**config.mk**
```make
export PLATFORM = asap7
export DESIGN_NAME = exe_unit_seq
export DESIGN_NICKNAME = d
export VERILOG_FILES = /design/src/rtl/exe_unit_seq.sv
export SDC_FILE = /design/constraint.sdc
export NUM_CORES = 1
export LEC_CHECK = 0
export BUFFER_PORTS_ARGS = -buffer_cell BUFx2_ASAP7_75t_R
export CORE_ASPECT_RATIO = 0.6
export CORE_MARGIN = 1
export CORE_UTILIZATION = 50
export CORNER = TC
export CTS_CLUSTER_SIZE = 14
export DETAILED_ROUTE_END_ITERATION = 10
export MAX_ROUTING_LAYER = M5
export PLACE_DENSITY = 0.72
export REMOVE_ABC_BUFFERS = 1
export SETUP_SLACK_MARGIN = 10.0
export SYNTH_ARGS = -nofsm -noshare
export SYNTH_HDL_FRONTEND = slang
export SYNTH_SLANG_ARGS = --single-unit
```
**constraint.sdc**
```tcl
# times in ps, capacitances in fF
create_clock -name i_clk -period 550 [get_ports i_clk]
set_input_delay 82.5 -clock i_clk [delete_from_list [all_inputs] [get_ports i_clk]]
set_output_delay 82.5 -clock i_clk [all_outputs]
set_load 3 [all_outputs]
```
**src/rtl/exe_unit_seq.sv**
```systemverilog
// Sequenced execute unit: single-cycle SLA/CMP/ADD/SUB and an iterative signed MUL.
// One result pulse on o_valid per accepted request, with results held between pulses.
//
// state   | meaning
// --------+------------------------------------------------------------
// ST_IDLE | o_ready=1; single-cycle ops complete here, MUL moves to BUSY
// ST_BUSY | o_ready=0; one multiplier bit per edge, down-counter to zero
module exe_unit_seq #(
  parameter int WIDTH = 8
) (
  input  logic             i_clk,
  input  logic             i_rsn,
  input  logic             i_valid,
  input  logic [2:0]       i_oper,
  input  logic [WIDTH-1:0] i_argA,
  input  logic [WIDTH-1:0] i_argB,
  output logic             o_ready,
  output logic             o_valid,
  output logic [WIDTH-1:0] o_result,
  output logic [2:0]       o_status
);

  localparam int               CW          = $clog2(WIDTH);
  localparam logic [CW-1:0]    LP_CNT_LOAD = CW'(WIDTH - 1);
  localparam logic [WIDTH-1:0] LP_WIDTH    = WIDTH'(WIDTH);

  typedef enum logic [2:0] {
    OP_SLA = 3'b000,
    OP_CMP = 3'b001,
    OP_ADD = 3'b010,
    OP_SUB = 3'b011,
    OP_MUL = 3'b100
  } op_e;

  typedef enum logic {
    ST_IDLE = 1'b0,
    ST_BUSY = 1'b1
  } state_e;

  state_e             r_state;
  logic               r_ready;
  logic               r_valid;
  logic [WIDTH-1:0]   r_result;
  logic [2:0]         r_status;
  logic [CW-1:0]      r_cnt;
  logic [2*WIDTH-1:0] r_acc;
  logic [2*WIDTH-1:0] r_mcand;
  logic [WIDTH-1:0]   r_mplier;

  logic [WIDTH-1:0]   w_sum;
  logic [WIDTH-1:0]   w_diff;
  logic [WIDTH-1:0]   w_shl;
  logic [WIDTH-1:0]   w_shl_back;
  logic               w_sla_err;
  logic               w_sla_ovf;
  logic               w_add_ovf;
  logic               w_sub_ovf;
  logic               w_cmp_gt;
  logic [WIDTH-1:0]   w_sc_result;
  logic               w_sc_err;
  logic               w_sc_ovf;
  logic               w_sc_zero;

  logic               w_mul_last;
  logic [2*WIDTH-1:0] w_mul_addend;
  logic [2*WIDTH-1:0] w_acc_next;
  logic               w_mul_ovf;
  logic               w_mul_zero;

  // Single-cycle datapath, evaluated on the live request operands
  always_comb begin
    w_sum      = i_argA + i_argB;
    w_diff     = i_argA - i_argB;
    w_sla_err  = i_argB[WIDTH-1] || (i_argB >= LP_WIDTH);
    w_shl      = i_argA << i_argB;
    // Shifting back arithmetically recovers A only if no significant bit was lost
    w_shl_back = $signed(w_shl) >>> i_argB;
    w_sla_ovf  = (w_shl_back != i_argA);
    w_add_ovf  = (i_argA[WIDTH-1] == i_argB[WIDTH-1]) && (w_sum[WIDTH-1] != i_argA[WIDTH-1]);
    w_sub_ovf  = (i_argA[WIDTH-1] != i_argB[WIDTH-1]) && (w_diff[WIDTH-1] != i_argA[WIDTH-1]);
    w_cmp_gt   = $signed(i_argA) > $signed(i_argB);

    w_sc_result = '0;
    w_sc_err    = 1'b0;
    w_sc_ovf    = 1'b0;
    case (i_oper)
      OP_SLA: begin
        if (w_sla_err) begin
          w_sc_err = 1'b1;
        end else begin
          w_sc_result = w_shl;
          w_sc_ovf    = w_sla_ovf;
        end
      end
      OP_CMP: w_sc_result = {{(WIDTH-1){1'b0}}, w_cmp_gt};
      OP_ADD: begin
        w_sc_result = w_sum;
        w_sc_ovf    = w_add_ovf;
      end
      OP_SUB: begin
        w_sc_result = w_diff;
        w_sc_ovf    = w_sub_ovf;
      end
      default: w_sc_err = 1'b1;
    endcase
    w_sc_zero = !w_sc_err && (w_sc_result == '0);
  end

  // Shift-add multiply; the sign bit of B carries negative weight, so the last step subtracts
  always_comb begin
    w_mul_last   = (r_cnt == '0);
    w_mul_addend = '0;
    if (r_mplier[0]) begin
      w_mul_addend = w_mul_last ? (~r_mcand + 1'b1) : r_mcand;
    end
    w_acc_next = r_acc + w_mul_addend;
    w_mul_ovf  = !((&w_acc_next[2*WIDTH-1:WIDTH-1]) || !(|w_acc_next[2*WIDTH-1:WIDTH-1]));
    w_mul_zero = (w_acc_next[WIDTH-1:0] == '0);
  end

  always_ff @(posedge i_clk) begin
    if (i_rsn) begin
      r_state  <= ST_IDLE;
      r_ready  <= 1'b1;
      r_valid  <= 1'b0;
      r_result <= '0;
      r_status <= '0;
      r_cnt    <= '0;
      r_acc    <= '0;
      r_mcand  <= '0;
      r_mplier <= '0;
    end else begin
      r_valid <= 1'b0;
      case (r_state)
        ST_IDLE: begin
          if (i_valid) begin
            if (i_oper == OP_MUL) begin
              r_state  <= ST_BUSY;
              r_ready  <= 1'b0;
              r_cnt    <= LP_CNT_LOAD;
              r_acc    <= '0;
              r_mcand  <= {{WIDTH{i_argA[WIDTH-1]}}, i_argA};
              r_mplier <= i_argB;
            end else begin
              r_valid  <= 1'b1;
              r_result <= w_sc_result;
              r_status <= {w_sc_zero, w_sc_ovf, w_sc_err};
            end
          end
        end
        ST_BUSY: begin
          r_acc    <= w_acc_next;
          r_mcand  <= r_mcand << 1;
          r_mplier <= r_mplier >> 1;
          if (w_mul_last) begin
            r_state  <= ST_IDLE;
            r_ready  <= 1'b1;
            r_valid  <= 1'b1;
            r_result <= w_acc_next[WIDTH-1:0];
            r_status <= {w_mul_zero, w_mul_ovf, 1'b0};
          end else begin
            r_cnt <= r_cnt - CW'(1);
          end
        end
      endcase
    end
  end

  // Reset masks ready in the same cycle so a coincident request is never taken
  assign o_ready  = r_ready && !i_rsn;
  assign o_valid  = r_valid;
  assign o_result = r_result;
  assign o_status = r_status;

endmodule

```
Word level (Yosys, flattened, before mapping)
Index checks and enable logic that the tools add are counted.
{"block": "totals", "ff_bits": 57, "in_bits": 22, "out_inout_bits": 13, "word_cells": 96}
{"block": "op_classes", "add_sub_neg": 5, "n_lt_le_gt_ge": 2, "n_eq_ne": 14, "shift": 2, "muxes": 41, "n_bitwise": 2, "n_reduce_logical": 21}
{"operator": "16-bit 2-to-1 mux", "n": 6}
{"operator": "16-bit one-hot mux with 2 select lines", "n": 2}
{"operator": "8-bit 2-to-1 mux", "n": 6}
{"operator": "8-bit one-hot mux with 2 select lines", "n": 2}
{"operator": "8-bit one-hot mux with 4 select lines", "n": 1}
{"operator": "3-bit 2-to-1 mux", "n": 6}
{"operator": "16-bit by 1-bit adder with 16-bit output (second input constant)", "n": 1}
{"operator": "16-bit adder", "n": 1}
{"operator": "8-bit logical NOT", "n": 2}
{"operator": "16-bit NOT", "n": 1}
{"operator": "3-bit one-hot mux with 2 select lines", "n": 2}
{"operator": "1-bit 2-to-1 mux", "n": 11}
{"operator": "3-bit AND reduction", "n": 3}
{"operator": "9-bit AND reduction", "n": 1}
{"operator": "9-bit OR reduction", "n": 1}
{"operator": "8-bit adder", "n": 1}
{"operator": "8-bit by 4-bit greater-or-equal comparator with 1-bit output (second input constant)", "n": 1}
{"operator": "8-bit > comparator", "n": 1}
{"operator": "2-bit inequality test (second input constant)", "n": 4}
{"operator": "8-bit inequality test", "n": 1}
{"operator": "1-bit one-hot mux with 2 select lines", "n": 4}
{"operator": "8-bit by 8-bit left shift with 8-bit output", "n": 1}
{"operator": "8-bit by 8-bit >>> shifter with 8-bit output", "n": 1}
{"operator": "8-bit subtractor", "n": 1}
{"operator": "other kinds (15)", "n": 26}

Depth between registers and ports, before layout
Gate-level depths: netlist of run 1.
{"block": "depth", "word_depth": 11, "depth_mapped": 20, "ltp_nobuf": 18}

Least setup slack after synthesis of run 1
No wires, ideal clock.
{"block": "synth_timing", "path_kind": "register to register", "startpoint": "reg r_cnt[1]", "endpoint": "reg r_status[1] (netlist: o_status[1])", "setup_time_ps": 5.5, "arrival_time_ps": 609.6, "required_time_ps": 544.5, "slack_ps": -65.1, "stages_incl_launch_ff": 20, "path_buffers": 2, "period_less_slack_ps": 615.1, "cell_sequence": "DFFHQNx1 NAND3x2 BUFx6f BUFx6f NOR2x1 XNOR2x2 NAND2x1 FAx1 FAx1 OR2x2 AO31x2 AOI211x1 AO21x1 AO21x1 XNOR2x2 OR3x1 OR4x1 OR5x1 OA21x2 AO211x2"}
{"block": "synth_between", "elab_chain_len": 10, "word_cells_on_any_way": 13, "classes_between": "add/sub: 1; eq/ne: 1; mux: 4; reduce/logical: 7"}
{"item": "start, declared", "line_no": "45", "text": "logic [CW-1:0] r_cnt;"}
{"item": "start signal, assigned", "line_no": "162", "text": "r_cnt <= r_cnt - CW'(1);"}
{"item": "3-bit logical NOT (*)", "line_no": "111", "text": "w_mul_last = (r_cnt == '0);"}
{"item": "16-bit 2-to-1 mux", "line_no": "114", "text": "w_mul_addend = w_mul_last ? (~r_mcand + 1'b1) : r_mcand;"}
{"item": "16-bit 2-to-1 mux", "line_no": "113", "text": "if (r_mplier[0]) begin"}
{"item": "16-bit adder", "line_no": "116", "text": "w_acc_next = r_acc + w_mul_addend;"}
{"item": "9-bit OR reduction", "line_no": "117", "text": "w_mul_ovf = !((&w_acc_next[2*WIDTH-1:WIDTH-1]) || !(|w_acc_next[2*WIDTH-1:WIDTH-1]));"}
{"item": "1-bit logical NOT", "line_no": "117"}
{"item": "1-bit logical OR", "line_no": "117"}
{"item": "1-bit logical NOT", "line_no": "117"}
{"item": "3-bit 2-to-1 mux", "line_no": "155", "text": "if (w_mul_last) begin"}
{"item": "3-bit one-hot mux with 2 select lines", "line_no": "134", "text": "case (r_state)"}
{"item": "end signal, assigned", "line_no": "147", "text": "r_status <= {w_sc_zero, w_sc_ovf, w_sc_err};"}
{"item": "end signal, assigned", "line_no": "160", "text": "r_status <= {w_mul_zero, w_mul_ovf, 1'b0};"}
{"item": "end, declared", "line_no": "44", "text": "logic [2:0] r_status;"}
Every way passes the cells marked *; elsewhere a longest branch is shown, timed or not. The select of a mux whose other input is x is not followed.
A chain may end at the register's enable or synchronous reset.

Worst setup path in the final report of run 1
{"block": "layout_timing", "startpoint": "reg r_cnt[2]", "endpoint": "reg r_status[1] (netlist: o_status[1])"}
The elaborated chain is that of the path after synthesis.

==> results of run 1 <==
## routing by layer
| layer | vias up | part of all wire (%) | track usage, % |
|---|---|---|---|
| M7 | - | 0 | - |
| M6 | 0 | 0 | - |
| M5 | 0 | 1.1 | 1.18 |
| M4 | 45 | 16 | 4.81 |
| M3 | 529 | 42 | 17.4 |
| M2 | 3689 | 41 | 28.4 |
| M1 | 2538 | - | - |
## area by class of cell
class	instances	area share, %
flip-flops and latches	57	18.3
inverters	64	3.09
clock buffers	13	1.82
multi-input cells	512	66.0
clock inverters	1	0.0804
well taps	72	2.31
repair buffers	91	8.36
## registers in the layout (all words and copies together), names as in the netlist
signal	flops
r_acc	16
r_mcand	16
o_result	8
r_mplier	8
o_status	3
r_cnt	3
o_valid	1
r_ready	1
r_state	1
## repair_timing
item                       in CTS  in global routing
setup endpoints to repair       1                  4
setup buffers                   2                  3
pin swaps                       9                  7
## power groups by stage
| stage | clock [W] | sequential (W) | combinational (W) |
|---|---|---|---|
| 6_report | 0.000102 | 0.000130 | 0.000109 |
| 2_1_floorplan | 0 | 0.000137 | 0.0000755 |
| 4_1_cts | 0.000103 | 0.000130 | 0.000108 |
| 3_5_place_dp | 0 | 0.000135 | 0.000107 |
| 5_1_grt | 0.000107 | 0.000130 | 0.000113 |
| 3_3_place_gp | 0 | 0.000135 | 0.000106 |
## metrics by stage
| stage | std cells | hold WS, ps | setup TNS (ps) | cell area [um^2] | utilization [%] |
|---|---|---|---|---|---|
| 2_1_floorplan | 633 | 55.8 | -640 | 79.3 | - |
| 3_3_place_gp | 792 | 58.1 | -17.8 | 88.6 | 54.8 |
| 3_5_place_dp | 792 | 58.2 | -31.5 | 88.6 | 54.8 |
| 4_1_cts | 808 | 58.8 | -5.96 | 90.5 | 56.0 |
| 5_1_grt | 810 | 60.7 | -28.4 | 90.7 | 56.1 |
| 6_report | 810 | 58.0 | -3.88 | 90.7 | 56.1 |
## cell usage in the layout (no fill, tap or decap), drive strengths merged, types with 6 or more instances in the layout
cell type | netlist | routed
XNOR2 | 33 | 33
OR3 | 38 | 38
OR2 | 22 | 22
OAI21 | 11 | 11
AND2 | 33 | 33
NAND2 | 29 | 29
XOR2 | 9 | 9
OA21 | 29 | 29
MAJ | 11 | 11
AO21 | 38 | 38
AOI211 | 9 | 9
AOI21 | 8 | 8
OR4 | 15 | 15
OAI22 | 15 | 15
OA211 | 26 | 26
BUF | 53 | 104
NOR2 | 57 | 57
AND3 | 30 | 30
AO31 | 8 | 8
AND4 | 13 | 13
FA | 12 | 12
OA222 | 27 | 27
NOR3 | 6 | 6
DFFHQN | 57 | 57
INV | 64 | 65
## cell families after synthesis
family | Yosys count | share of synthesized area [%]
adder cells (fa/ha/maj) | 23 | 4.65
buffers and inverters | 117 | 8.59
AND/OR/NAND/NOR | 257 | 28.8
AO/OA/AOI/OAI | 190 | 30.0
flip-flops | 57 | 19.9
XOR/XNOR | 42 | 8.17
## worst min path at each step
stage	endpoint	slack [ps]	cells past startpoint
after floorplan	o_result[1]	56	1
final	o_result[6]	58	1
after CTS	o_result[6]	59	1
after global routing	o_result[6]	61	1
after global placement	o_result[4]	58	1
after detailed placement	o_result[6]	58	1
==> summary.md, run 1 <==
| Metric | Value |
|---|---|
| Crit-path cells | NAND3x2 -> NOR2x1 -> XNOR2x2 -> NAND2x1 -> FAx1 -> BUFx3 -> NOR2x1 -> OA31x2 -> AO21x1 -> AO32x1 -> OR3x1 -> AO32x1 -> OA21x2 -> XNOR2x1 -> OR5x1 -> OA21x2 -> AO211x2 |
| Core area | 162 um^2 |
| Startpoint types | register |
| CP Class | reg -> reg |
| List of most frequent post-synthesis cells | 64 x INVx1, 57 x DFFHQNx1, 57 x NOR2x1 |
| DRC violations left | 0 |
| Slew margin rel. | 37.1% |
| Routed wl M4 | 318 um |
| Failing checks | setup timing |
| Status | finished, violations left |
| Async SR Flop Fraction | 0% |
| Crit path DAT | 612 ps |
| Reg area | 16.6 um^2 |
| Top-count cell post-synth | INVx1 |
| Multi-input logic area | 59.9 um^2 |
| Mapped Cells | 686 |
| Total power | 0.000341 W |
| Grt ovf | 0 |
| Leak | 86.2 nW |
| Flop2flop setup slack | -4 ps |
| HP Start | o_result[6] |
| Hold Buf Count CTS | 0 |
| Final period util | 101% |
| Comb power frac | 31.9% |
| Area Growth Syn to Fin | 8.40% |
| Die X | 18.7 um |
| RR Endpoint | o_status[1] |
| Total number of vias | 6801 |
| Crit Path Max Fanout | 4 |
| Clock slew at reported path FFs | 20 ps |
| Wire length on M2 | 798 um |
| Site row count | 36 |
| RSZ-0062 raised after global routing | true |
| Pre-CTS setup slack | -26.9 ps |
| Detail Placement HPWL | 1.51 mm |
| Die Y | 12.0 um |
| Top_reg_cell synth | DFFHQNx1 |
| Sequential power share | 38.2% |
| H-tree depth | 3 |
| Vias in the first global route | 6023 |
| Final min period | 554 ps |
| Share of post-route cells with drive strength above 1 | 42.1% |
| Nets | 769 |
| Initial Utilization | 51.8% |
| Top Family by Delay on Critical Path | compound AO/OA/AOI/OAI gates |
| Crit path capture type | register |
| CP Buf/Inv Count | 1 |
| CTS Sinks | 57 |
| Worst hold path type | reg -> reg |
| M3 wire length | 822 um |
| CTS buffer count | 9 |
| Crit Reg-Reg Startpoint | r_cnt[2] |
| Root Buffer | BUFx4 |
| Peak Freq | 1810 MHz |
| Setup Skew | 3.84 ps |
| Main area contributors after synthesis | DFFHQNx1 20%, NOR2x1 6.0%, OA222x2 5.6% |
| P per Cell Area | 3760 nW/um^2 |
| TritonCTS clock tree | built |
| Initial DRT Pass Iterations | 4 |
| CP required | 608 ps |
| Worst-Margin Slew | 201 ps |
| Diodes inserted | 0 |
| R2R cell count | 17 |
| Yosys top cell area share | 19.9% |
| Die area | 225 um^2 |
| Max Buffers Root-to-Sink | 2 |
| Fill cell count | 825 |
| Setup violations, final | 1 |
| End of the critical path | o_status[1] |
| Crit. path cell count | 17 |
| GPL Wtd Cong | 0.714 |
| Slowest stage cell on the critical path | DFFHQNx1 |
| Max cap viols | 0 |
| Sw Share | 31.3% |
| Worst VDD drop | 2870 uV |
| Yosys reg bits | 57 |
| DR vias/cell | 8.40 |
| Critical Path Source | r_cnt[2] |
| Switching Power | 0.000107 W |
| Slew Viols, Final | 0 |
| Wire length per cell | 2.42 um |
| First DRT Iteration DRCs | 248 |
| Hold Fails Final Rpt | 0 |
| First-pass GRT wire length | 3.08 mm |
| Mapped cell area | 83.7 um^2 |
| GR Util All Layers | 13.7% |
| Crit-path max cell delay | 65 ps |
| Final wirelength | 1.96 mm |
| Sequential area share after synthesis | 19.9% |
| Final WS setup | -3.88 ps |
| Detail Route Antenna Nets | 0 |
| I/O pin count | 35 |
| Cell-internal power | 0.000234 W |
| Largest net degree at the start of global routing | 47 |
| Area leader, netlist | DFFHQNx1 |
| Clock share of power | 29.9% |
| I/O Buffers | 34 |
| Syn_area_per_cell | 0.122 um^2 |
| Worst-Skew Late Latency | 62 ps |
| YS warnings | 1 |
| Post_cts resized | 0 |
| Number of distinct library cells after synthesis | 43 |
(Power assumes the default switching activity.)
==> run 2, diff against run 1 <==
Settings changed: RECOVER_POWER set to 50, SKIP_CTS_REPAIR_TIMING set to 1.
==> run 2 against run 1 <==
Compared with the run above:
- the run still ends with setup timing unresolved
- routed wire length fell by 0.20%
- sequential cell count stayed put
- global-route usage barely moved
- sequential power hardly changed
- clock power about the same
- final area hardly changed
- critical path type unchanged
- critical path depth did not move
==> summary.md, run 2 (same netlist as run 1, synthesis figures left out) <==
| Metric | Value |
|---|---|
| Status | finished, violations left |
| Failing checks | setup timing |
| Placed Area | 88.6 um^2 (unchanged) |
| Leak | 86.0 nW (-0.17%) |
| Largest net degree at the start of global routing | 47 (unchanged) |
| Max Buffers Root-to-Sink | 2 (unchanged) |
| Final min period | 556 ps (+2.10 ps) |
| R2R cell count | 17 (unchanged) |
| HP Start | o_result[6] |
| Final wirelength | 1.96 mm (-0.20%) |
| Vias in the first global route | 6007 (-0.27%) |
| Final core occ | 56.1% (about the same) |
| Worst-Skew Late Latency | 62 ps (about the same) |
| Hold_ws | 58.0 ps (+0.00110 ps) |
| Hold Fails Final Rpt | 0 (unchanged) |
| Max cap viols | 0 (unchanged) |
| Slew Viols, Final | 0 (unchanged) |
| Die Y | 12.0 um (unchanged) |
| Crit path capture type | register |
| Area Growth Syn to Fin | 8.36% (about the same) |
| Die X | 18.7 um (unchanged) |
| Diodes inserted | 0 (unchanged) |
| Final WS setup | -5.98 ps (-2.10 ps) |
| Commonest non-fill, non-tap cell in the layout | INVx1 |
| Slowest stage cell on the critical path | DFFHQNx1 |
| Hold Path End | o_result[6] |
| Startpoint types | register |
| Share of post-route cells with drive strength above 1 | 42.2% (+0.057 points) |
| RR Endpoint | o_status[1] |
| First DRT Iteration DRCs | 245 (-1.2%) |
| Die area | 225 um^2 (unchanged) |
| Core area | 162 um^2 (unchanged) |
| DRC violations left | 0 (unchanged) |
| Crit-path cells | NAND3x2 -> NOR2x1 -> XNOR2x2 -> NAND2x2 -> FAx1 -> FAx1 -> OR2x2 -> AO31x2 -> AOI211x1 -> AO21x1 -> AO21x1 -> XNOR2x2 -> OR3x1 -> OR4x1 -> OR5x1 -> OA21x2 -> AO211x2 |
| Worst-Margin Slew | 204 ps (+2.68 ps) |
| Worst hold path type | reg -> reg |
| Grt ovf | 0 (unchanged) |
| Final period util | 101% (+0.38 points) |
| H-tree depth | 3 (unchanged) |
| Clock slew at reported path FFs | 20 ps (about the same) |
| Peak Freq | 1800 MHz (-0.38%) |
| Setup violations, final | 1 (unchanged) |
| Detail Route Antenna Nets | 0 (unchanged) |
| First-pass GRT wire length | 3.07 mm (-0.23%) |
| Flop2flop setup slack | -6 ps (-2 ps) |
| Worst VDD drop | 2870 uV (about the same) |
| Nets | 768 (-0.13%) |
| GR Util All Layers | 13.7% (-0.024 points) |
| Root Buffer | BUFx4 |
| P per Cell Area | 3760 nW/um^2 (about the same) |
| CTS buffer count | 9 (unchanged) |
| CP Class | reg -> reg |
| CP required | 608 ps (about the same) |
| Site row count | 36 (unchanged) |
| Crit-path max cell delay | 65 ps (about the same) |
| Slew margin rel. | 36.3% (-0.84 points) |
| I/O pin count | 35 (unchanged) |
| TritonCTS clock tree | built |
| CTS Sinks | 57 (unchanged) |
| WHS Path Cells | 1 (unchanged) |
| Setup Skew | 3.76 ps (-0.0805 ps) |
| Largest registers | r_acc (16), r_mcand (16) |
| Crit Path Max Fanout | 3 (-1) |
| Crit path DAT | 614 ps (+2 ps) |
| RSZ-0062 raised after global routing | true |
| Total number of vias | 6811 (+0.15%) |
| Most frequent cells in the layout | 64 x INVx1, 57 x NOR2x1, 56 x DFFHQNx1 |
| Initial Utilization | 51.8% (unchanged) |
| I/O Buffers | 34 (unchanged) |
| GPL Wtd Cong | 0.714 (unchanged) |
| Initial DRT Pass Iterations | 4 (unchanged) |
| Crit Reg-Reg Startpoint | r_cnt[1] |
| Finished Cell Area | 90.7 um^2 (about the same) |
| Detail Placement HPWL | 1.51 mm (unchanged) |
| Wire length per cell | 2.42 um (about the same) |
| DR vias/cell | 8.42 (+0.27%) |
-- run 2: layer usage --
metal  track usage (%)  routed length (um)  up-vias
M5                1.18                  24        0
M6                   -                   0        0
M2                28.4                 795     3699
M3                17.4                 812      531
M4                4.81                 326       45
M7                   -                   0        -
M1                   -                   -     2536
-- run 2: worst max-delay path by stage --
stage | from | endpoint | slack, ps | cells past startpoint
floorplan | r_mplier[0] | o_status[1] | -132 | 15
global placement | i_argA[1] | o_status[2] | -18 | 18
detailed placement | i_argA[1] | o_status[2] | -27 | 18
CTS | r_cnt[1] | o_status[1] | -8 | 17
global route | r_cnt[1] | o_status[1] | -27 | 17
finish | r_cnt[1] | o_status[1] | -6 | 17
-- run 2: layout make-up --
cell class	count	area, um^2
repair buffers	90	7.49
inverters	64	2.80
flip-flops and latches	57	16.6
clock inverters	1	0.0729
well taps	72	2.10
fillers	824	71.0
multi-input cells	512	59.9
clock buffers	13	1.65
-- run 2: critical path: cells and delay by family, from the launching register on --
kind                       cells  cell delay [ps]
and+or+nand+nor                7              203
AOI/OAI and AO/OA              6              137
adders and majority gates      2               75
xor gates and xnor gates       2               71
DFF                            1               65
-- run 2: stage by stage --
stage                     TNS (ps)  power (W)  setup WS (ps)  instances
after floorplan               -640   0.000213           -132        633
after global placement       -17.8   0.000241          -17.8        792
after detailed placement     -31.5   0.000243          -26.9        792
after CTS                    -7.89   0.000341          -7.89        806
after global routing         -39.1   0.000350          -27.0        809
final                        -5.98   0.000341          -5.98        809
-- run 2: power breakdown --
part	internal [W]	leakage, nW	switching (W)	total [W]
clock	0.0000561	2.21	0.0000459	0.000102
sequential	0.000128	12.6	0.00000286	0.000130
combinational	0.0000505	71.2	0.0000580	0.000109
total	0.000234	86.0	0.000107	0.000341
